Note: the PDK is modified. The flow below ran on IHP SG13G2 with a modified .lib file, in which the cells' delays, pin capacitances and power were randomly rescaled. The results are therefore not those of the original IHP SG13G2. The other PDK files (.lef, .gds, wire RC) are unchanged.

[src/rtl/scoreboard_stim_driver.sv]
// Legal push/pop traffic generator that designates one magic packet and predicts its exit cycle.
// Optional random request thinning is enabled by defining SSD_LFSR_EN.
module scoreboard_stim_driver #(
    parameter int unsigned DEPTH  = 8,
    parameter int unsigned WIDTH  = 8,
    parameter int unsigned CNTWID = $clog2(DEPTH) + 1,
    parameter logic [15:0] SEED   = 16'hACE1
) (
    input  logic              clk,
    input  logic              rst,
    input  logic              push_req,
    input  logic              pop_req,
    input  logic              start_req,
    output logic              push,
    output logic              pop,
    output logic              start,
    output logic [WIDTH-1:0]  data_in,
    output logic [CNTWID-1:0] occupancy,
    output logic [WIDTH-1:0]  magic_value,
    output logic              exp_exit,
    output logic              done
);

    typedef enum logic [1:0] {StIdle, StArmed, StTracking, StDone} state_e;

    state_e            state_q, state_d;
    logic              push_q, pop_q, start_q, exp_exit_q, done_q;
    logic              push_d, pop_d, start_d, exp_exit_d;
    logic [WIDTH-1:0]  data_q, data_d, magic_q, magic_d, dcnt_q, dcnt_d;
    logic [CNTWID-1:0] cnt_q, ahead_q, ahead_d, cnt_after;
    logic              gate_p, gate_q;

`ifdef SSD_LFSR_EN
    logic [15:0] lfsr_q;

    always_ff @(posedge clk or posedge rst) begin
        if (rst) begin
            lfsr_q <= SEED;
        end else begin
            lfsr_q <= {lfsr_q[14:0], lfsr_q[15] ^ lfsr_q[13] ^ lfsr_q[12] ^ lfsr_q[10]};
        end
    end

    assign gate_p = lfsr_q[0];
    assign gate_q = lfsr_q[1];
`else
    assign gate_p = 1'b1;
    assign gate_q = 1'b1;
`endif

    always_comb begin
        // Occupancy once the pushes/pops currently on the outputs have landed.
        cnt_after  = cnt_q + CNTWID'(push_q) - CNTWID'(pop_q);
        push_d     = push_req & gate_p & (cnt_after != CNTWID'(DEPTH));
        pop_d      = pop_req & gate_q & (cnt_after != '0);
        state_d    = state_q;
        start_d    = 1'b0;
        exp_exit_d = 1'b0;
        ahead_d    = ahead_q;
        magic_d    = magic_q;
        data_d     = push_d ? dcnt_q : data_q;
        dcnt_d     = push_d ? dcnt_q + WIDTH'(1) : dcnt_q;

        case (state_q)
            StIdle: begin
                if (start_req) state_d = StArmed;
            end
            StArmed: begin
                if (push_d) begin
                    start_d = 1'b1;
                    magic_d = dcnt_q;
                    // A pop issued alongside the magic push removes an older packet.
                    ahead_d = cnt_after - CNTWID'(pop_d);
                    state_d = StTracking;
                end
            end
            StTracking: begin
                if (pop_d) begin
                    if (ahead_q == '0) begin
                        exp_exit_d = 1'b1;
                        state_d    = StDone;
                    end else begin
                        ahead_d = ahead_q - CNTWID'(1);
                    end
                end
            end
            StDone: begin
            end
            default: state_d = StIdle;
        endcase
    end

    always_ff @(posedge clk or posedge rst) begin
        if (rst) begin
            state_q    <= StIdle;
            push_q     <= 1'b0;
            pop_q      <= 1'b0;
            start_q    <= 1'b0;
            exp_exit_q <= 1'b0;
            done_q     <= 1'b0;
            data_q     <= '0;
            magic_q    <= '0;
            dcnt_q     <= '0;
            cnt_q      <= '0;
            ahead_q    <= '0;
        end else begin
            state_q    <= state_d;
            push_q     <= push_d;
            pop_q      <= pop_d;
            start_q    <= start_d;
            exp_exit_q <= exp_exit_d;
            done_q     <= (state_q == StDone);
            data_q     <= data_d;
            magic_q    <= magic_d;
            dcnt_q     <= dcnt_d;
            cnt_q      <= cnt_after;
            ahead_q    <= ahead_d;
        end
    end

    assign push        = push_q;
    assign pop         = pop_q;
    assign start       = start_q;
    assign data_in     = data_q;
    assign magic_value = magic_q;
    assign exp_exit    = exp_exit_q;
    assign done        = done_q;
    assign occupancy   = cnt_after;

endmodule
[config.mk]
export PLATFORM = ihp-sg13g2
export DESIGN_NAME = scoreboard_stim_driver
export DESIGN_NICKNAME = d
export VERILOG_FILES = /design/src/rtl/scoreboard_stim_driver.sv
export SDC_FILE = /design/constraint.sdc
export NUM_CORES = 1
export LEC_CHECK = 0
export BUFFER_PORTS_ARGS = -buffer_cell sg13g2_buf_2
export CAP_MARGIN = 20
export CORE_AREA = 35 35 112 115
export CTS_BUF_LIST = sg13g2_buf_16
export DETAILED_ROUTE_END_ITERATION = 12
export DIE_AREA = 0 0 147 150
export HOLD_SLACK_MARGIN = 0.06
export LIB_FILES = /design/modified/sg13g2_stdcell_typ_1p20V_25C.lib
export PLACE_DENSITY = 0.77
export REMOVE_ABC_BUFFERS = 1
export SKIP_CTS_REPAIR_TIMING = 1
export SLEW_MARGIN = 20
export SYNTH_ARGS = -nofsm -noshare
export SYNTH_HDL_FRONTEND = slang
export SYNTH_SLANG_ARGS = --single-unit
[constraint.sdc]
create_clock -name clk -period 1.1 [get_ports clk]
set_input_delay 0.165 -clock clk [delete_from_list [all_inputs] [get_ports clk]]
set_output_delay 0.165 -clock clk [all_outputs]
set_load 0.01 [all_outputs]
[ihp-sg13g2_excerpts/config.mk]
# From ihp-sg13g2/config.mk (excerpt)
# A value set with ?= is a default, which the design's own settings replace.
export DONT_USE_CELLS += \
sg13g2_lgcp_1 \
sg13g2_sighold \
sg13g2_slgcp_1 \
sg13g2_dfrbp_2
export IO_PLACER_V ?= Metal2
export IO_PLACER_H ?= Metal3
export CORE_MARGIN ?= 17.5
export PLACE_DENSITY ?= 0.65
export MIN_ROUTING_LAYER    ?= Metal2
export MAX_ROUTING_LAYER    ?= Metal5
[ihp-sg13g2_excerpts/tech.lef]
# From ihp-sg13g2/lef/sg13g2_tech.lef (excerpt)
LAYER Metal2
  TYPE ROUTING ;
  DIRECTION VERTICAL ;
  PITCH 0.48 ;
  WIDTH 0.20 ;
END Metal2
LAYER Metal3
  TYPE ROUTING ;
  DIRECTION HORIZONTAL ;
  PITCH 0.42 ;
  WIDTH 0.20 ;
END Metal3
LAYER Metal4
  TYPE ROUTING ;
  DIRECTION VERTICAL ;
  PITCH 0.48 ;
  WIDTH 0.20 ;
END Metal4
LAYER Metal5
  TYPE ROUTING ;
  DIRECTION HORIZONTAL ;
  PITCH 0.42 ;
  WIDTH 0.20 ;
END Metal5
# From ihp-sg13g2/lef/sg13g2_stdcell.lef (excerpt)
SITE CoreSite
  CLASS CORE ;
  SIZE 0.48 BY 3.78 ;
END CoreSite
[ihp-sg13g2_excerpts/setRC.tcl]
# From ihp-sg13g2/setRC.tcl (excerpt)
# kohm/um and pF/um, for estimates until the routed wires are extracted.
set_layer_rc -layer Metal2 -resistance 2.53519E-03 -capacitance 1.69121E-04
set_layer_rc -layer Metal3 -resistance 1.54329E-03 -capacitance 1.82832E-04
set_layer_rc -layer Metal4 -resistance 6.31424E-04 -capacitance 1.66454E-04
set_layer_rc -layer Metal5 -resistance 6.84051E-04 -capacitance 8.57431E-05
set_wire_rc -signal -resistance 2.07259E-03 -capacitance 1.73072E-04
set_wire_rc -clock -resistance 2.48603E-03 -capacitance 1.44812E-04
[ihp-sg13g2_excerpts/modified/cells.lib]
/* Modified .lib (not the original IHP SG13G2 values) */
/* Excerpt of the modified library that the flow read. Cells: for some kinds of gate, the type with
   the most instances after synthesis of the first run. It also covers part of the worst setup path
   after synthesis of the first run. Delay tables are given for some arcs of that path, cut to the
   rows and columns near its slews and loads. Of an arc's conditions, only those that set its delay
   on the path are kept. Further tables are examples, with their first few index points only. Other
   cells, attributes and tables are omitted. */
/* /design/modified/sg13g2_stdcell_typ_1p20V_25C.lib (modified) */
library (sg13g2_stdcell_typ_1p20V_25C) {
  delay_model : table_lookup;
  capacitive_load_unit (1,pf);
  leakage_power_unit : "1pW";
  time_unit : "1ns";
  voltage_unit : "1V";
  input_threshold_pct_fall : 50;
  input_threshold_pct_rise : 50;
  nom_voltage : 1.2;
  output_threshold_pct_fall : 50;
  output_threshold_pct_rise : 50;
  slew_lower_threshold_pct_fall : 20;
  slew_lower_threshold_pct_rise : 20;
  slew_upper_threshold_pct_fall : 80;
  slew_upper_threshold_pct_rise : 80;
  power_lut_template (POWER_7x7ds1) {
    variable_1 : input_transition_time;
    variable_2 : total_output_net_capacitance;
  }
  lu_table_template (TIMING_DELAY_7x7ds1) {
    variable_1 : input_net_transition;
    variable_2 : total_output_net_capacitance;
  }
  power_lut_template (passive_POWER_7x1ds1) {
    variable_1 : input_transition_time;
  }
  cell (sg13g2_a21oi_1) {
    area : 9.072;
    cell_leakage_power : 122.49;
    pin (Y) {
      direction : "output";
      function : "!((A1*A2)+B1)";
      max_capacitance : 0.3;
      timing () {
        related_pin : "A1";
        timing_sense : negative_unate;
        timing_type : combinational;
        cell_rise (TIMING_DELAY_7x7ds1) {
          index_1 ("0.0186, 0.0966, 0.174");
          index_2 ("0.001, 0.0234, 0.039");
          values ( \
            "0.0426883, 0.16262, 0.24455", \
            "0.0661095, 0.192157, 0.274473", \
            "0.0789303, 0.216991, 0.300355" \
          );
        }
      }
    }
    pin (A1) {
      direction : "input";
      capacitance : 0.00325503;
      rise_capacitance : 0.00322479;
      fall_capacitance : 0.00328527;
    }
    pin (A2) {
      direction : "input";
      capacitance : 0.00329345;
      rise_capacitance : 0.00334349;
      fall_capacitance : 0.00324341;
    }
    pin (B1) {
      direction : "input";
      capacitance : 0.00310855;
      rise_capacitance : 0.0031847;
      fall_capacitance : 0.00303241;
    }
  }
  cell (sg13g2_and3_1) {
    area : 12.7008;
    cell_leakage_power : 99.7302;
    pin (X) {
      direction : "output";
      function : "(A*B*C)";
      max_capacitance : 0.3;
      timing () {
        related_pin : "A";
        timing_sense : positive_unate;
        timing_type : combinational;
        cell_rise (TIMING_DELAY_7x7ds1) {
          index_1 ("0.0186, 0.0966");
          index_2 ("0.001, 0.0234, 0.039");
          values ( \
            "0.0584353, 0.10758, 0.136156", \
            "0.079105, 0.128582, 0.157345" \
          );
        }
      }
    }
    pin (A) {
      direction : "input";
      capacitance : 0.00344858;
      rise_capacitance : 0.0034389;
      fall_capacitance : 0.00345825;
    }
    pin (B) {
      direction : "input";
      capacitance : 0.0034196;
      rise_capacitance : 0.00347688;
      fall_capacitance : 0.00336231;
    }
    pin (C) {
      direction : "input";
      capacitance : 0.00343057;
      rise_capacitance : 0.00350419;
      fall_capacitance : 0.00335696;
    }
  }
  cell (sg13g2_buf_2) {
    area : 9.072;
    pin (X) {
      direction : "output";
      function : "A";
      max_capacitance : 0.6;
      timing () {
        related_pin : "A";
        timing_sense : positive_unate;
        timing_type : combinational;
        cell_fall (TIMING_DELAY_7x7ds1) {
          index_1 ("0.0966, 0.174");
          index_2 ("0.001, 0.0468");
          values ( \
            "0.0807828, 0.132924", \
            "0.100581, 0.154303" \
          );
        }
      }
    }
    pin (A) {
      direction : "input";
      capacitance : 0.00261926;
      rise_capacitance : 0.002663;
      fall_capacitance : 0.00257552;
    }
  }
  cell (sg13g2_buf_4) {
    area : 14.5152;
    cell_leakage_power : 452.054;
    pin (X) {
      direction : "output";
      function : "A";
      max_capacitance : 1.2;
    }
    pin (A) {
      direction : "input";
      capacitance : 0.00370215;
      rise_capacitance : 0.0038592;
      fall_capacitance : 0.00354511;
    }
  }
  cell (sg13g2_dfrbpq_1) {
    area : 48.9888;
    cell_leakage_power : 745.353;
    pin (Q) {
      direction : "output";
      function : "IQ";
      max_capacitance : 0.3;
      timing () {
        related_pin : "CLK";
        timing_sense : non_unate;
        timing_type : rising_edge;
        cell_rise (TIMING_DELAY_7x7ds1) {
          index_1 ("0.0186, 0.0966, 0.174");
          index_2 ("0.0234, 0.039, 0.0648");
          values ( \
            "0.17946, 0.214546, 0.272761", \
            "0.210359, 0.245539, 0.303463", \
            "0.231053, 0.266224, 0.324139" \
          );
        }
      }
    }
    pin (CLK) {
      direction : "input";
      capacitance : 0.00296356;
      rise_capacitance : 0.0031772;
      fall_capacitance : 0.0027143;
      internal_power () {
        rise_power (passive_POWER_7x1ds1) {
          index_1 ("0.0186, 0.0966, 0.174");
          values ( \
            "0.0151341, 0.0146049, 0.0146411" \
          );
        }
      }
    }
    pin (D) {
      direction : "input";
      capacitance : 0.00151899;
      rise_capacitance : 0.0015082;
      fall_capacitance : 0.0015298;
    }
    pin (RESET_B) {
      direction : "input";
      capacitance : 0.00544273;
      rise_capacitance : 0.00545335;
      fall_capacitance : 0.00543387;
    }
    ff (IQ,IQN) {
      clear : "RESET_B'";
      clocked_on : "CLK";
      next_state : "D";
    }
  }
  cell (sg13g2_inv_1) {
    area : 5.4432;
    cell_leakage_power : 45.3623;
    pin (Y) {
      direction : "output";
      function : "!(A)";
      max_capacitance : 0.3;
      timing () {
        related_pin : "A";
        timing_sense : negative_unate;
        timing_type : combinational;
        cell_rise (TIMING_DELAY_7x7ds1) {
          index_1 ("0.0186, 0.0966");
          index_2 ("0.001, 0.0234, 0.039");
          values ( \
            "0.0150122, 0.0619747, 0.09354", \
            "0.0290784, 0.0929867, 0.12581" \
          );
        }
      }
    }
    pin (A) {
      direction : "input";
      capacitance : 0.0026954;
      rise_capacitance : 0.00274405;
      fall_capacitance : 0.00264677;
    }
  }
  cell (sg13g2_mux2_1) {
    area : 18.144;
    cell_leakage_power : 184.754;
    pin (X) {
      direction : "output";
      function : "(!S*A0)+(S*A1)";
      max_capacitance : 0.3;
      timing () {
        related_pin : "A0";
        timing_sense : positive_unate;
        timing_type : combinational;
        cell_rise (TIMING_DELAY_7x7ds1) {
          index_1 ("0.0186, 0.0966");
          index_2 ("0.001, 0.0234, 0.039");
          values ( \
            "0.0544337, 0.103091, 0.133675", \
            "0.0789026, 0.127789, 0.15844" \
          );
        }
      }
      internal_power () {
        related_pin : "S";
        rise_power (POWER_7x7ds1) {
          index_1 ("0.0186, 0.0966");
          index_2 ("0.001, 0.0234, 0.039");
          values ( \
            "0.012889, 0.0134295, 0.0134685", \
            "0.0127593, 0.0132724, 0.0133553" \
          );
        }
      }
    }
    pin (A0) {
      direction : "input";
      capacitance : 0.00291958;
      rise_capacitance : 0.00296416;
      fall_capacitance : 0.00287498;
    }
    pin (A1) {
      direction : "input";
      capacitance : 0.00302884;
      rise_capacitance : 0.00307325;
      fall_capacitance : 0.00298444;
    }
    pin (S) {
      direction : "input";
      capacitance : 0.00530283;
      rise_capacitance : 0.00535142;
      fall_capacitance : 0.00525423;
    }
  }
  cell (sg13g2_nand2_1) {
    area : 7.2576;
    cell_leakage_power : 69.8712;
    pin (Y) {
      direction : "output";
      function : "!(A*B)";
      max_capacitance : 0.3;
    }
    pin (A) {
      direction : "input";
      capacitance : 0.00285707;
      rise_capacitance : 0.00289836;
      fall_capacitance : 0.00281578;
    }
    pin (B) {
      direction : "input";
      capacitance : 0.00294834;
      rise_capacitance : 0.00306507;
      fall_capacitance : 0.0028316;
    }
  }
  cell (sg13g2_nand2b_1) {
    area : 9.072;
    pin (Y) {
      direction : "output";
      function : "!(!A_N*B)";
      max_capacitance : 0.3;
      timing () {
        related_pin : "A_N";
        timing_sense : positive_unate;
        timing_type : combinational;
        cell_rise (TIMING_DELAY_7x7ds1) {
          index_1 ("0.0966, 0.174");
          index_2 ("0.001, 0.0234");
          values ( \
            "0.0666441, 0.118158", \
            "0.0830505, 0.135036" \
          );
        }
      }
    }
    pin (A_N) {
      direction : "input";
      capacitance : 0.00221976;
      rise_capacitance : 0.00224938;
      fall_capacitance : 0.00219014;
    }
    pin (B) {
      direction : "input";
      capacitance : 0.00299512;
      rise_capacitance : 0.00311227;
      fall_capacitance : 0.00287797;
    }
  }
  cell (sg13g2_nor2_1) {
    area : 7.2576;
    cell_leakage_power : 88.7281;
    pin (Y) {
      direction : "output";
      function : "!(A+B)";
      max_capacitance : 0.3;
      timing () {
        related_pin : "A";
        timing_sense : negative_unate;
        timing_type : combinational;
        cell_rise (TIMING_DELAY_7x7ds1) {
          index_1 ("0.0186, 0.0966");
          index_2 ("0.001, 0.0234");
          values ( \
            "0.0411089, 0.169459", \
            "0.0642984, 0.199959" \
          );
        }
      }
    }
    pin (A) {
      direction : "input";
      capacitance : 0.00349678;
      rise_capacitance : 0.00346401;
      fall_capacitance : 0.00352956;
    }
    pin (B) {
      direction : "input";
      capacitance : 0.00335692;
      rise_capacitance : 0.00344169;
      fall_capacitance : 0.00327214;
    }
  }
  cell (sg13g2_o21ai_1) {
    area : 9.072;
    cell_leakage_power : 155.767;
    pin (Y) {
      direction : "output";
      function : "!((A1+A2)*B1)";
      max_capacitance : 0.3;
      timing () {
        related_pin : "A1";
        timing_sense : negative_unate;
        timing_type : combinational;
        cell_rise (TIMING_DELAY_7x7ds1) {
          index_1 ("0.0186, 0.0966, 0.174");
          index_2 ("0.001, 0.0234");
          values ( \
            "0.05481, 0.183374", \
            "0.0781856, 0.209946", \
            "0.0933849, 0.232687" \
          );
        }
      }
    }
    pin (A1) {
      direction : "input";
      capacitance : 0.00397843;
      rise_capacitance : 0.00408773;
      fall_capacitance : 0.00386913;
    }
    pin (A2) {
      direction : "input";
      capacitance : 0.00394191;
      rise_capacitance : 0.0041625;
      fall_capacitance : 0.00372132;
    }
    pin (B1) {
      direction : "input";
      capacitance : 0.00378736;
      rise_capacitance : 0.00389355;
      fall_capacitance : 0.00368118;
    }
  }
  cell (sg13g2_or4_1) {
    area : 14.5152;
    cell_leakage_power : 176.235;
    pin (X) {
      direction : "output";
      function : "(A+B+C+D)";
      max_capacitance : 0.3;
      timing () {
        related_pin : "C";
        timing_sense : positive_unate;
        timing_type : combinational;
        cell_rise (TIMING_DELAY_7x7ds1) {
          index_1 ("0.0186, 0.0966, 0.174");
          index_2 ("0.001, 0.0234");
          values ( \
            "0.0499384, 0.102897", \
            "0.0811875, 0.134694", \
            "0.101873, 0.156387" \
          );
        }
      }
    }
    pin (A) {
      direction : "input";
      capacitance : 0.00305366;
      rise_capacitance : 0.0030692;
      fall_capacitance : 0.00303812;
    }
    pin (B) {
      direction : "input";
      capacitance : 0.00294664;
      rise_capacitance : 0.00298805;
      fall_capacitance : 0.00290523;
    }
    pin (C) {
      direction : "input";
      capacitance : 0.00290798;
      rise_capacitance : 0.00296814;
      fall_capacitance : 0.00284784;
    }
    pin (D) {
      direction : "input";
      capacitance : 0.0028111;
      rise_capacitance : 0.00293415;
      fall_capacitance : 0.00268805;
    }
  }
  cell (sg13g2_xnor2_1) {
    area : 14.5152;
    cell_leakage_power : 288.255;
    pin (Y) {
      direction : "output";
      function : "!(A^B)";
      max_capacitance : 0.3;
      timing () {
        related_pin : "B";
        timing_sense : positive_unate;
        timing_type : combinational;
        when : "A";
        cell_fall (TIMING_DELAY_7x7ds1) {
          index_1 ("0.0186, 0.0966");
          index_2 ("0.001, 0.0234");
          values ( \
            "0.0575519, 0.130552", \
            "0.0831664, 0.158097" \
          );
        }
      }
      internal_power () {
        related_pin : "B";
        rise_power (POWER_7x7ds1) {
          index_1 ("0.0186, 0.0966, 0.174");
          index_2 ("0.001, 0.0234, 0.039");
          values ( \
            "0.00827285, 0.00823846, 0.00805078", \
            "0.00792217, 0.00808612, 0.00804628", \
            "0.00792797, 0.00810062, 0.00804343" \
          );
        }
      }
    }
    pin (A) {
      direction : "input";
      capacitance : 0.00511583;
      rise_capacitance : 0.00514603;
      fall_capacitance : 0.00508563;
    }
    pin (B) {
      direction : "input";
      capacitance : 0.00463036;
      rise_capacitance : 0.00464975;
      fall_capacitance : 0.00461098;
    }
  }
}
Results with the modified .lib:
# Yosys cells after proc, flatten, opt, wreduce, memory -nomap -nowiden
# Index checks and enable logic that the tools add are counted.
# classes
n_addsub,5
eq_ne,9
muxes,14
bitwise,2
n_reduce_logical,8
# ops
cell,count
4-bit 2-to-1 mux,3
2-bit != test (second input constant),5
8-bit by 1-bit adder with 8-bit output (second input constant),1
2-bit 2-to-1 mux,4
4-bit one-hot mux with 2 select lines,1
4-bit by 1-bit subtractor with 4-bit output,2
2-bit one-hot mux with 3 select lines,1
1-bit 2-to-1 mux,5
5-bit AND reduction,1
4-bit by 1-bit adder with 4-bit output,1
2-bit equality test (second input constant),2
4-bit zero test,1
4-bit != test (second input constant),1
4-bit AND reduction,1
4-bit nonzero test,1
4-bit by 1-bit subtractor with 4-bit output (second input constant),1
3-bit nonzero test,1
1-bit bitwise AND,2
2-bit by 1-bit equality test with 1-bit output (second input constant),1
2-bit zero test,1
2-bit AND reduction,1
2-bit nonzero test,1
# totals
reg_bits,39
inputBits,5
out_inout_bits,25
wordCells,49

# Logic depth before layout (Yosys ltp)
# Gate-level depths: netlist of the first run.
# depth
word_depth,7
ltp_mapped,7
mapped_depth_nobuf,6

# Worst setup path before layout of the first run
# OpenSTA, ideal clock, no wires.
# synth_timing
path_kind,reg2reg
from,register pop_q (netlist: pop)
to,register dcnt_q[3]
setup_ns,0.097
arrival_ns,0.862
t_required_ns,1.003
slack_ns,0.140
stages_incl_launch_ff,8
path_buffers,1
synth_period_minus_slack_ns,0.960
cell_sequence,dfrbpq_1 nand2b_1 or4_1 nand4_1 buf_2 nor2_1 nand2_1 xnor2_1
# synth_via
elab_chain_cells,3
# synth_rtl
item,line_no,source
"start, declared",27,"logic push_q, pop_q, start_q, exp_exit_q, done_q;"
"start signal, assigned",109,pop_q <= pop_d;
4-bit by 1-bit subtractor with 4-bit output,53,cnt_after = cnt_q + CNTWID'(push_q) - CNTWID'(pop_q);
4-bit != test,54,push_d = push_req & gate_p & (cnt_after != CNTWID'(DEPTH));
1-bit bitwise AND,54,
"end signal, assigned",115,dcnt_q <= dcnt_d;
"end, declared",29,"logic [WIDTH-1:0] data_q, data_d, magic_q, magic_d, dcnt_q, dcnt_d;"
# Every way passes these cells.
# A chain may end at the register's enable or synchronous reset.

# Worst setup path in the final report of the first run
# layout_timing
from,register cnt_q[0]
to,register data_q[2] (netlist: data_in[2])
# layout_via
elab_chain_cells,4
# layout_rtl
item,line_no,source
"start, declared",30,"logic [CNTWID-1:0] cnt_q, ahead_q, ahead_d, cnt_after;"
"start signal, assigned",116,cnt_q <= cnt_after;
4-bit by 1-bit adder with 4-bit output,53,
4-bit by 1-bit subtractor with 4-bit output,53,
4-bit != test,54,
1-bit bitwise AND,54,
"end signal, assigned",113,data_q <= data_d;
"end, declared",29,
# Every way passes these cells.

# Use of the excerpt's cells after synthesis of the first run
# synth_cell_usage
cell_type,count,total_area_um2
dfrbpq_1,39,1910.6
mux2_1,15,272.2
nand2_1,13,94.3
xnor2_1,11,159.7
inv_1,9,49.0
nor2_1,7,50.8
nand2b_1,6,54.4
o21ai_1,6,54.4
a21oi_1,5,45.4
and3_1,3,38.1
buf_4,2,29.0
buf_2,2,18.1
or4_1,1,14.5
types not in the excerpt (13),34,379.2
all cells,153,3169.7

# Slew, load and delay along the worst setup path after synthesis of the first run
# OpenSTA, ideal clock, no wires.
# synth_launch
path_kind,reg2reg
launch_clk_at_ns,0.0000
# synth_arcs
cell_type,arc,edge_in_out,in_slew_ns,load_pF,cell_delay_ns,out_arrival_ns
dfrbpq_1,CLK->Q,rise->rise,0.0000,0.0358,0.1999,0.1999
nand2b_1,A_N->Y,rise->rise,0.1236,0.0099,0.0929,0.2928
or4_1,C->X,rise->rise,0.0454,0.0065,0.0738,0.3666
nand4_1,D->Y,rise->fall,0.0319,0.0119,0.1360,0.5026
buf_2,A->X,fall->fall,0.1294,0.0462,0.1413,0.6439
nor2_1,A->Y,fall->rise,0.0685,0.0078,0.0964,0.7403
nand2_1,B->Y,rise->fall,0.0860,0.0046,0.0570,0.7973
xnor2_1,B->Y,fall->fall,0.0364,0.0015,0.0651,0.8624
# synth_path_end
arrival_ns,0.8624
t_required_ns,1.0026
slack_ns,0.1402

Results with the modified .lib:
==> results of run 1 <==
[state kept, by name, indices dropped and copies added (netlist names)]
| name | cells |
|---|---|
| ahead_q | 4 |
| cnt_q | 4 |
| data_in | 8 |
| dcnt_q | 8 |
| done | 1 |
| exp_exit | 1 |
| magic_value | 8 |
| pop | 1 |
| push | 1 |
| start | 1 |
| state_q | 2 |
[metrics by stage]
step	utilization	cell area [µm²]	std cells	setup TNS, ns
after floorplan	-	3120	149	-0.867
after global placement	0.601	3490	191	0
after detailed placement	0.601	3490	191	0
after CTS	0.672	3900	201	0
after global routing	0.682	3960	207	-0.0401
final	0.682	3960	207	0
[worst max-delay path by stage]
stage                 endpoint  slack (ns)      from
floorplan            dcnt_q[7]       -0.17       pop
global placement     dcnt_q[7]        0.11       pop
detailed placement   dcnt_q[7]        0.04       pop
CTS                  dcnt_q[7]        0.02       pop
global route        data_in[1]       -0.01  cnt_q[0]
finish              data_in[2]        0.03  cnt_q[0]
[layer usage]
layer / vias up / global-route usage / part of all wire
Metal1: 667 / - / -
Metal2: 599 / 0.0910 / 0.53
Metal3: 46 / 0.0603 / 0.44
Metal4: 5 / 0 / 0.026
Metal5: - / 0 / 0.0018
[kinds of logic after synthesis]
| kind of cell | synth area share |
|---|---|
| XOR/XNOR | 0.0641 |
| AND/OR/NAND/NOR | 0.156 |
| buffers and inverters | 0.0303 |
| multiplexers | 0.0859 |
| flip-flops | 0.603 |
| AO/OA/AOI/OAI | 0.0607 |
[Yosys cell counts, drive strengths merged]
master  number  area share
nor4         1      0.0034
and3         3       0.012
a221oi       3       0.014
nor3         5       0.017
a22oi        1      0.0034
xnor2       11       0.050
mux2        15       0.086
or4          1      0.0046
buf          4       0.015
nor2         7       0.016
inv          9       0.015
a21o         3       0.012
nand4        4       0.014
nand3        6       0.017
a21oi        5       0.014
nor2b        4       0.013
and4         1      0.0046
o21ai        6       0.017
xor2         3       0.014
nand2b       6       0.017
nand2       13       0.030
and2         3      0.0086
dfrbpq      39        0.60
[power breakdown]
part           internal, µW  total (µW)  switching [µW]
combinational           737        1320             582
sequential             3450        3710             259
clock                  1770        2230             456
[area by class of cell]
class / count / area, µm² / area share
sequential: 39 / 1910 / 0.483
multi-input combinational: 101 / 1170 / 0.295
clock buffer: 9 / 408 / 0.103
timing repair buffer: 48 / 417 / 0.105
clock inverter: 1 / 5.44 / 0.00137
inverter: 9 / 49.0 / 0.0124
==> summary.txt, run 1 <==
Power and ir drop
  – Leak: 0.198 µW
  – Overall Power: 7260 µW
  – IR drop worst, VDD: 12.3 mV
  – Pwr Density: 1830 nW/µm²

STA
  – Clock Skew: 0.00182 ns
  – Final setup margin: 0.0298 ns
  – Shortest period the worst path allows: 1.07 ns
  – Slew Limit Fails: 0
  – Worst slew pin tran: 0.190 ns
  – Final Setup Violations: 0
  – Max Clk Rate: 934 MHz
  – Post-route clock period utilization: 0.973
  – Max-fanout violation count: 0
  – Slew headroom: 0.924
  – Final hold vios: 0
  – Worst hold margin: 0.228 ns

Hold path
  – Worst min-delay path startpoint: dcnt_q[7]
  – Worst hold path stage count: 1
  – Worst hold path class: reg2reg
  – Hold Path Sink: dcnt_q[7]

Setup path
  – WP data required: 1.13 ns
  – CP Buf/Inv Count: 3
  – Worst Setup End Kind: flip-flop
  – Stages on worst setup path: 7
  – CP startpoint kind: flip-flop
  – WS Path Type: reg2reg
  – R2r setup slk: 0.03 ns
  – Worst r2r path cells: 7
  – Data arrival time of the critical path: 1.10 ns
  – Reg2reg start: cnt_q[0]
  – Max stage delay cell, worst path: dfrbpq_1
  – Crit-path max FO: 6
  – Capture point of the worst reg-to-reg path: data_in[2]
  – Largest stage delay, worst path: 0.18 ns
  – Top delay family on crit path: buffers and inverters
  – CP Cell Sequence: xor2_1 -> nand4_1 -> nand4_1 -> buf_4 -> buf_2 -> buf_2 -> mux2_1

Die
  – Die area: 22,100 µm²
  – Tapcells: 0
  – Die width: 147 µm
  – Die H: 150 µm
  – Starting Density: 0.546
  – Core area: 5810 µm²
  – Rows: 20
  – IO Pins: 30

Final layout
  – N_diodes: 0
  – Commonest non-fill, non-tap cell in the layout: dfrbpq_1
  – Area Growth Syn to Fin: 24.9%
  – Final #Nets: 213
  – Fraction of layout cells with a size suffix above 1: 0.232
  – Fill count: 264
  – Commonest non-fill, non-tap cells in the layout: dfrbpq_1, buf_2, mux2_1

Global route
  – GRT Overall Usage: 0.0370
  – Vias in the first global route: 1,320
  – Largest net degree at the start of global routing: 9
  – Global route total overflow: 0
  – Global-route wire length before repair: 9010 µm
  – Initial antenna violation count: 0

Synthesis
  – Yosys cell types: 26
  – Synthesis Warnings: 1
  – Seq cells post-synth: 39
  – Post-Syn Instances: 153
  – Post-Syn Area: 3170 µm²
  – Sequential element share of the synthesized area: 0.603
  – Mean post-synth cell area: 20.7 µm²

Clock tree
  – Worst-Skew Late Latency: 0.13 ns
  – CTS root buf: buf_16
  – H-tree depth: 3
  – CTS clk-pin slew, worst paths: 0.02 ns
  – Clock buffer depth: 2
  – Clock buffer count from CTS: 9
  – CTS tree: done
  – CTS sink cnt: 39

Detailed routing
  – Initial drt markers: 113
  – Routed vias: 1,317
  – Final antenna-violating net count: 0
  – DRC Markers: 0
  – Metal4 routed WL: 156 µm
  – Routed WL per cell: 29.1 µm
  – Metal3 WL: 2650 µm
  – Drt pass-1 iters: 4
  – Metal2 WL: 3210 µm
  – Via density: 6.36
  – Final WL: 6020 µm

Placed design
  – Detailed placer's ending HPWL: 4610 µm
  – Placer Congestion: 0.494
  – Port-buffer cells: 29
  – DP Worst Slack: 0.0418 ns

Status
  – Outcome: finished clean

Run
  – Max-capacitance violation count: 0
No activity file was read; power rests on OpenSTA's default activity.
==> run 2, diff against run 1 <==
--- a/config.mk
+++ b/config.mk
@@ -7,13 +7,13 @@
 export LEC_CHECK = 0
 export BUFFER_PORTS_ARGS = -buffer_cell sg13g2_buf_2
 export CAP_MARGIN = 20
-export CORE_AREA = 35 35 112 115
+export CORE_AREA = 35 35 110 113
 export CTS_BUF_LIST = sg13g2_buf_16
 export DETAILED_ROUTE_END_ITERATION = 12
-export DIE_AREA = 0 0 147 150
+export DIE_AREA = 0 0 145 148
 export HOLD_SLACK_MARGIN = 0.06
 export LIB_FILES = /design/modified/sg13g2_stdcell_typ_1p20V_25C.lib
-export PLACE_DENSITY = 0.77
+export PLACE_DENSITY = 0.81
 export REMOVE_ABC_BUFFERS = 1
 export SKIP_CTS_REPAIR_TIMING = 1
 export SLEW_MARGIN = 20
==> constraint.sdc (replaced) <==
create_clock -name clk -period 1.3 [get_ports clk]
set_input_delay 0.195 -clock clk [delete_from_list [all_inputs] [get_ports clk]]
set_output_delay 0.195 -clock clk [all_outputs]
set_load 0.01 [all_outputs]
Results with the modified .lib:
==> run 2 against run 1 <==
Critical path type unchanged. Worst setup slack gained 0.095 ns. Total power down 16%. Fmax fell by 9.0%. Highest routed layer is now Metal4. Sequential power shrank 15%. Via count decreased by 4.4%. Register-to-register slack improved by 0.09 ns. Hold slack better by 0.011 ns. Die area down 2.7%.
==> summary.txt, run 2 (synthesis results as in run 1) <==
Detailed routing
  – Routed WL per cell: 28.8 µm
  – Final WL: 5830 µm
  – Routed vias: 1,259
  – Via density: 6.23
  – DRC Markers: 0
  – Drt pass-1 iters: 4
  – Final antenna-violating net count: 0
  – Initial drt markers: 65

Global route
  – GRT Overall Usage: 0.0382
  – Largest net degree at the start of global routing: 9
  – Initial antenna violation count: 0
  – Global-route wire length before repair: 8990 µm
  – Vias in the first global route: 1,344
  – Global route total overflow: 0

STA
  – Unrepaired setup endpoints after global routing: no
  – Final hold vios: 0
  – Final Setup Violations: 0
  – Setup_tns: 0 ns
  – Max Clk Rate: 851 MHz
  – Post-route clock period utilization: 0.904
  – Slew headroom: 0.884
  – Worst slew pin tran: 0.291 ns
  – Max-fanout violation count: 0
  – Slew Limit Fails: 0
  – Clock Skew: 0.00478 ns
  – Shortest period the worst path allows: 1.18 ns
  – Final setup margin: 0.124 ns

Setup path
  – WS Path Type: reg2reg
  – Worst Setup End Kind: flip-flop
  – Reg2reg start: cnt_q[1]
  – Crit-path max FO: 7
  – R2r setup slk: 0.12 ns
  – CP startpoint kind: flip-flop
  – Worst Setup SP: cnt_q[1]
  – Worst r2r path cells: 6
  – Capture point of the worst reg-to-reg path: data_in[5]
  – Data arrival time of the critical path: 1.21 ns
  – WP data required: 1.34 ns

Final layout
  – Fin area: 3910 µm²
  – Commonest non-fill, non-tap cells in the layout: dfrbpq_1, buf_2, mux2_1
  – Commonest non-fill, non-tap cell in the layout: dfrbpq_1
  – Footprint of the multi-input gates: 1160 µm²
  – Final #Nets: 208
  – Sequential cell area: 1910 µm²
  – Area Growth Syn to Fin: 23.3%
  – Fraction of layout cells with a size suffix above 1: 0.218
  – N_diodes: 0
  – Fill count: 221

Clock tree
  – Clock buffer depth: 2
  – CTS root buf: buf_16
  – CTS sink cnt: 39
  – Worst-Skew Late Latency: 0.13 ns
  – CTS tree: done
  – CTS clk-pin slew, worst paths: 0.02 ns
  – Clock buffer count from CTS: 9
  – H-tree depth: 3

Power and ir drop
  – Sequential Power Share: 0.515
  – Sw Ratio: 0.178
  – Internal: 5020 µW
  – Leak: 0.169 µW
  – Pwr Density: 1560 nW/µm²
  – Switching power: 1090 µW
  – Combinational power share: 0.177
  – IR drop worst, VDD: 14.0 mV
  – Clock power frac: 0.309

Die
  – Die area: 21,500 µm²
  – Die H: 148 µm
  – IO Pins: 30
  – Starting Density: 0.589
  – Die width: 145 µm
  – Tapcells: 0
  – Rows: 19
  – Core area: 5380 µm²

Hold path
  – Worst hold path class: reg2reg
  – Worst min-delay path startpoint: data_in[0]
  – Worst hold path stage count: 2
  – Hold Path Sink: data_in[0]

Placed design
  – Placement Cell Area: 3480 µm²
  – Detailed placer's ending HPWL: 4420 µm
  – DP Worst Slack: 0.129 ns
  – Port-buffer cells: 29
  – Placer Congestion: 0.491

Run
  – Max-capacitance violation count: 0

Status
  – Outcome: finished clean
run 2: how the worst max path moves through the flow:
stage | end | cells after the start
2_1_floorplan | dcnt_q[7] | 6
3_3_place_gp | ahead_q[1] | 6
3_5_place_dp | ahead_q[1] | 6
4_1_cts | ahead_q[1] | 6
5_1_grt | data_in[4] | 7
6_report | data_in[5] | 6
run 2: cell type report:
class	instances	area share
Multi-Input combinational cell	101	0.298
Inverter	9	0.0125
Timing Repair Buffer	43	0.0952
Sequential cell	39	0.489
Clock buffer	9	0.104
Clock inverter	1	0.00139
run 2: power groups by stage:
| stage | sequential, µW | clock (µW) | combinational [µW] |
|---|---|---|---|
| 3_5_place_dp | 3140 | 0 | 1080 |
| 2_1_floorplan | 3120 | 0 | 616 |
| 3_3_place_gp | 3130 | 0 | 1050 |
| 5_1_grt | 3160 | 1940 | 1190 |
| 6_report | 3140 | 1880 | 1080 |
| 4_1_cts | 3140 | 1900 | 1090 |
run 2: layer usage:
layer   routed length (µm)  vias up  share of wire  global-route usage
Metal1                   -      655              -                   -
Metal3                2570       20           0.44              0.0605
Metal2                3190      584           0.55              0.0963
Metal4                  71        0          0.012                   0
Metal5                   0        -              0                   0
run 2: per-stage QoR:
step,power [µW],hold slack [ns],instances,utilization
5_1_grt,6300,0.248,202,0.727
3_3_place_gp,4180,0.221,190,0.647
2_1_floorplan,3740,0.214,149,-
6_report,6100,0.240,202,0.727
4_1_cts,6130,0.241,200,0.724
3_5_place_dp,4230,0.231,190,0.647
run 2: worst max-delay path: stages, from the launching register on:
cell and delay, ns:
dfrbpq_1 0.17, nor2_1 0.18, nand4_1 0.18, nand4_1 0.10
buf_1 0.16, buf_1 0.16, mux2_1 0.13
==> run 3, diff against run 2 <==
--- a/config.mk
+++ b/config.mk
@@ -14,7 +14,6 @@
 export HOLD_SLACK_MARGIN = 0.06
 export LIB_FILES = /design/modified/sg13g2_stdcell_typ_1p20V_25C.lib
 export PLACE_DENSITY = 0.81
-export REMOVE_ABC_BUFFERS = 1
 export SKIP_CTS_REPAIR_TIMING = 1
 export SLEW_MARGIN = 20
 export SYNTH_ARGS = -nofsm -noshare
Results with the modified .lib:
==> run 3 against run 2 <==
Clock power hardly changed. Non-clock buffer count is 2 higher. Via count is 1.3% higher. Count of clock-buffer cells in the layout stayed put. Global-route usage hardly changed. Critical path type unchanged. Largest power group unchanged.
==> summary.txt, run 3 (synthesis results as in run 1) <==
Final layout
  – Fraction of layout cells with a size suffix above 1: 0.206
  – Fill count: 236
  – Post-layout util: 0.729
  – Final #Nets: 210
  – Commonest non-fill, non-tap cells in the layout: dfrbpq_1, buf_2, mux2_1
  – N_diodes: 0
  – Area Growth Syn to Fin: 23.6%
  – Fin area: 3920 µm²
  – Sequential cell area: 1910 µm²
  – Footprint of the multi-input gates: 1160 µm²
  – Commonest non-fill, non-tap cell in the layout: dfrbpq_1

Detailed routing
  – Drt pass-1 iters: 4
  – Final WL: 6000 µm
  – Metal2 WL: 3360 µm
  – Routed WL per cell: 29.4 µm
  – Uppermost routed layer: Metal4
  – Initial drt markers: 62
  – DRC Markers: 0
  – Routed vias: 1,275
  – Final antenna-violating net count: 0
  – Metal3 WL: 2520 µm
  – Via density: 6.25
  – Metal4 routed WL: 127 µm

Clock tree
  – CTS clk-pin slew, worst paths: 0.02 ns
  – Clock buffer count from CTS: 9
  – CTS tree: done
  – H-tree depth: 3
  – Clock buffer depth: 2
  – Worst-Skew Late Latency: 0.13 ns
  – CTS sink cnt: 39
  – CTS root buf: buf_16

Power and ir drop
  – Switching power: 1090 µW
  – Combinational power share: 0.177
  – IR drop worst, VDD: 11.1 mV
  – Sw Ratio: 0.178
  – Sequential Power Share: 0.514
  – Leak: 0.163 µW
  – Clock power frac: 0.309
  – Pwr Density: 1560 nW/µm²
  – Internal: 5020 µW

Die
  – Starting Density: 0.589
  – Tapcells: 0
  – Core area: 5380 µm²
  – Rows: 19
  – Die width: 145 µm
  – Die H: 148 µm
  – IO Pins: 30
  – Die area: 21,500 µm²

Placed design
  – Placement Cell Area: 3510 µm²
  – Placer Congestion: 0.493
  – Detailed placer's ending HPWL: 4510 µm
  – Port-buffer cells: 29

Global route
  – Vias in the first global route: 1,369
  – Initial antenna violation count: 0
  – GRT Overall Usage: 0.0386
  – Largest net degree at the start of global routing: 9
  – Global route total overflow: 0
  – Global-route wire length before repair: 9150 µm

STA
  – Slew headroom: 0.883
  – Post-route clock period utilization: 0.907
  – Setup_tns: 0 ns
  – Clock Skew: 0.00514 ns
  – Shortest period the worst path allows: 1.18 ns
  – Max-fanout violation count: 0
  – Unrepaired setup endpoints after global routing: no
  – Final Setup Violations: 0
  – Final hold vios: 0
  – Max Clk Rate: 848 MHz
  – Slew Limit Fails: 0
  – Worst slew pin tran: 0.293 ns

Setup path
  – Worst Setup End Kind: flip-flop
  – WS Path Type: reg2reg
  – R2r setup slk: 0.12 ns
  – Data arrival time of the critical path: 1.21 ns
  – CP startpoint kind: flip-flop
  – WP data required: 1.33 ns
  – Crit-path max FO: 6

Run
  – Max-capacitance violation count: 0

Synthesis
  – Syn Nets: 158

Status
  – Outcome: finished clean

Hold path
  – Worst hold path class: reg2reg
[run 3: cell count changes in the layout (fill, tap and decap cells not counted), sizes merged]
cell and delta:
buf +2
[run 3: cell type report]
cell class,count,share of cell area
sequential,39,0.487
multi-input combinational,101,0.297
clock buffer,9,0.104
timing repair buffer,45,0.0977
inverter,9,0.0125
clock inverter,1,0.00139
[run 3: path summary, 6_finish.rpt]
check,from,end,cells past startpoint
max in group asynchronous,rst,data_in[3],4
max,push,data_in[5],6
min in group asynchronous,rst,magic_value[0],2
max reg2reg,push,data_in[5],6
min,data_in[4],data_in[4],2
min reg2reg,data_in[4],data_in[4],2
[run 3: power groups by stage]
stage,registers (µW),logic [µW],clock network [µW]
after floorplan,3120,628,0
after global placement,3130,1060,0
after detailed placement,3140,1100,0
after CTS,3140,1110,1900
after global routing,3170,1180,1940
final,3140,1080,1890
[run 3: critical path: stages (launching register included)]
cell and delay (ns):
dfrbpq_1 0.17, nor2_1 0.19, nand4_1 0.17, nand4_1 0.11, buf_1 0.14, buf_1 0.17, mux2_1 0.14
[run 3: metrics by stage]
stage,worst slack (ns),instances,hold WS (ns),power (µW)
after floorplan,0.340,153,0.214,3750
after global placement,0.250,194,0.221,4190
after detailed placement,0.181,194,0.229,4240
after CTS,0.123,204,0.232,6150
after global routing,0.0515,204,0.245,6290
final,0.120,204,0.231,6100
[run 3: layer usage]
metal   track usage  vias up
Metal1            -      664
Metal2        0.101      583
Metal3       0.0583       28
Metal4            0        0
Metal5            0        -
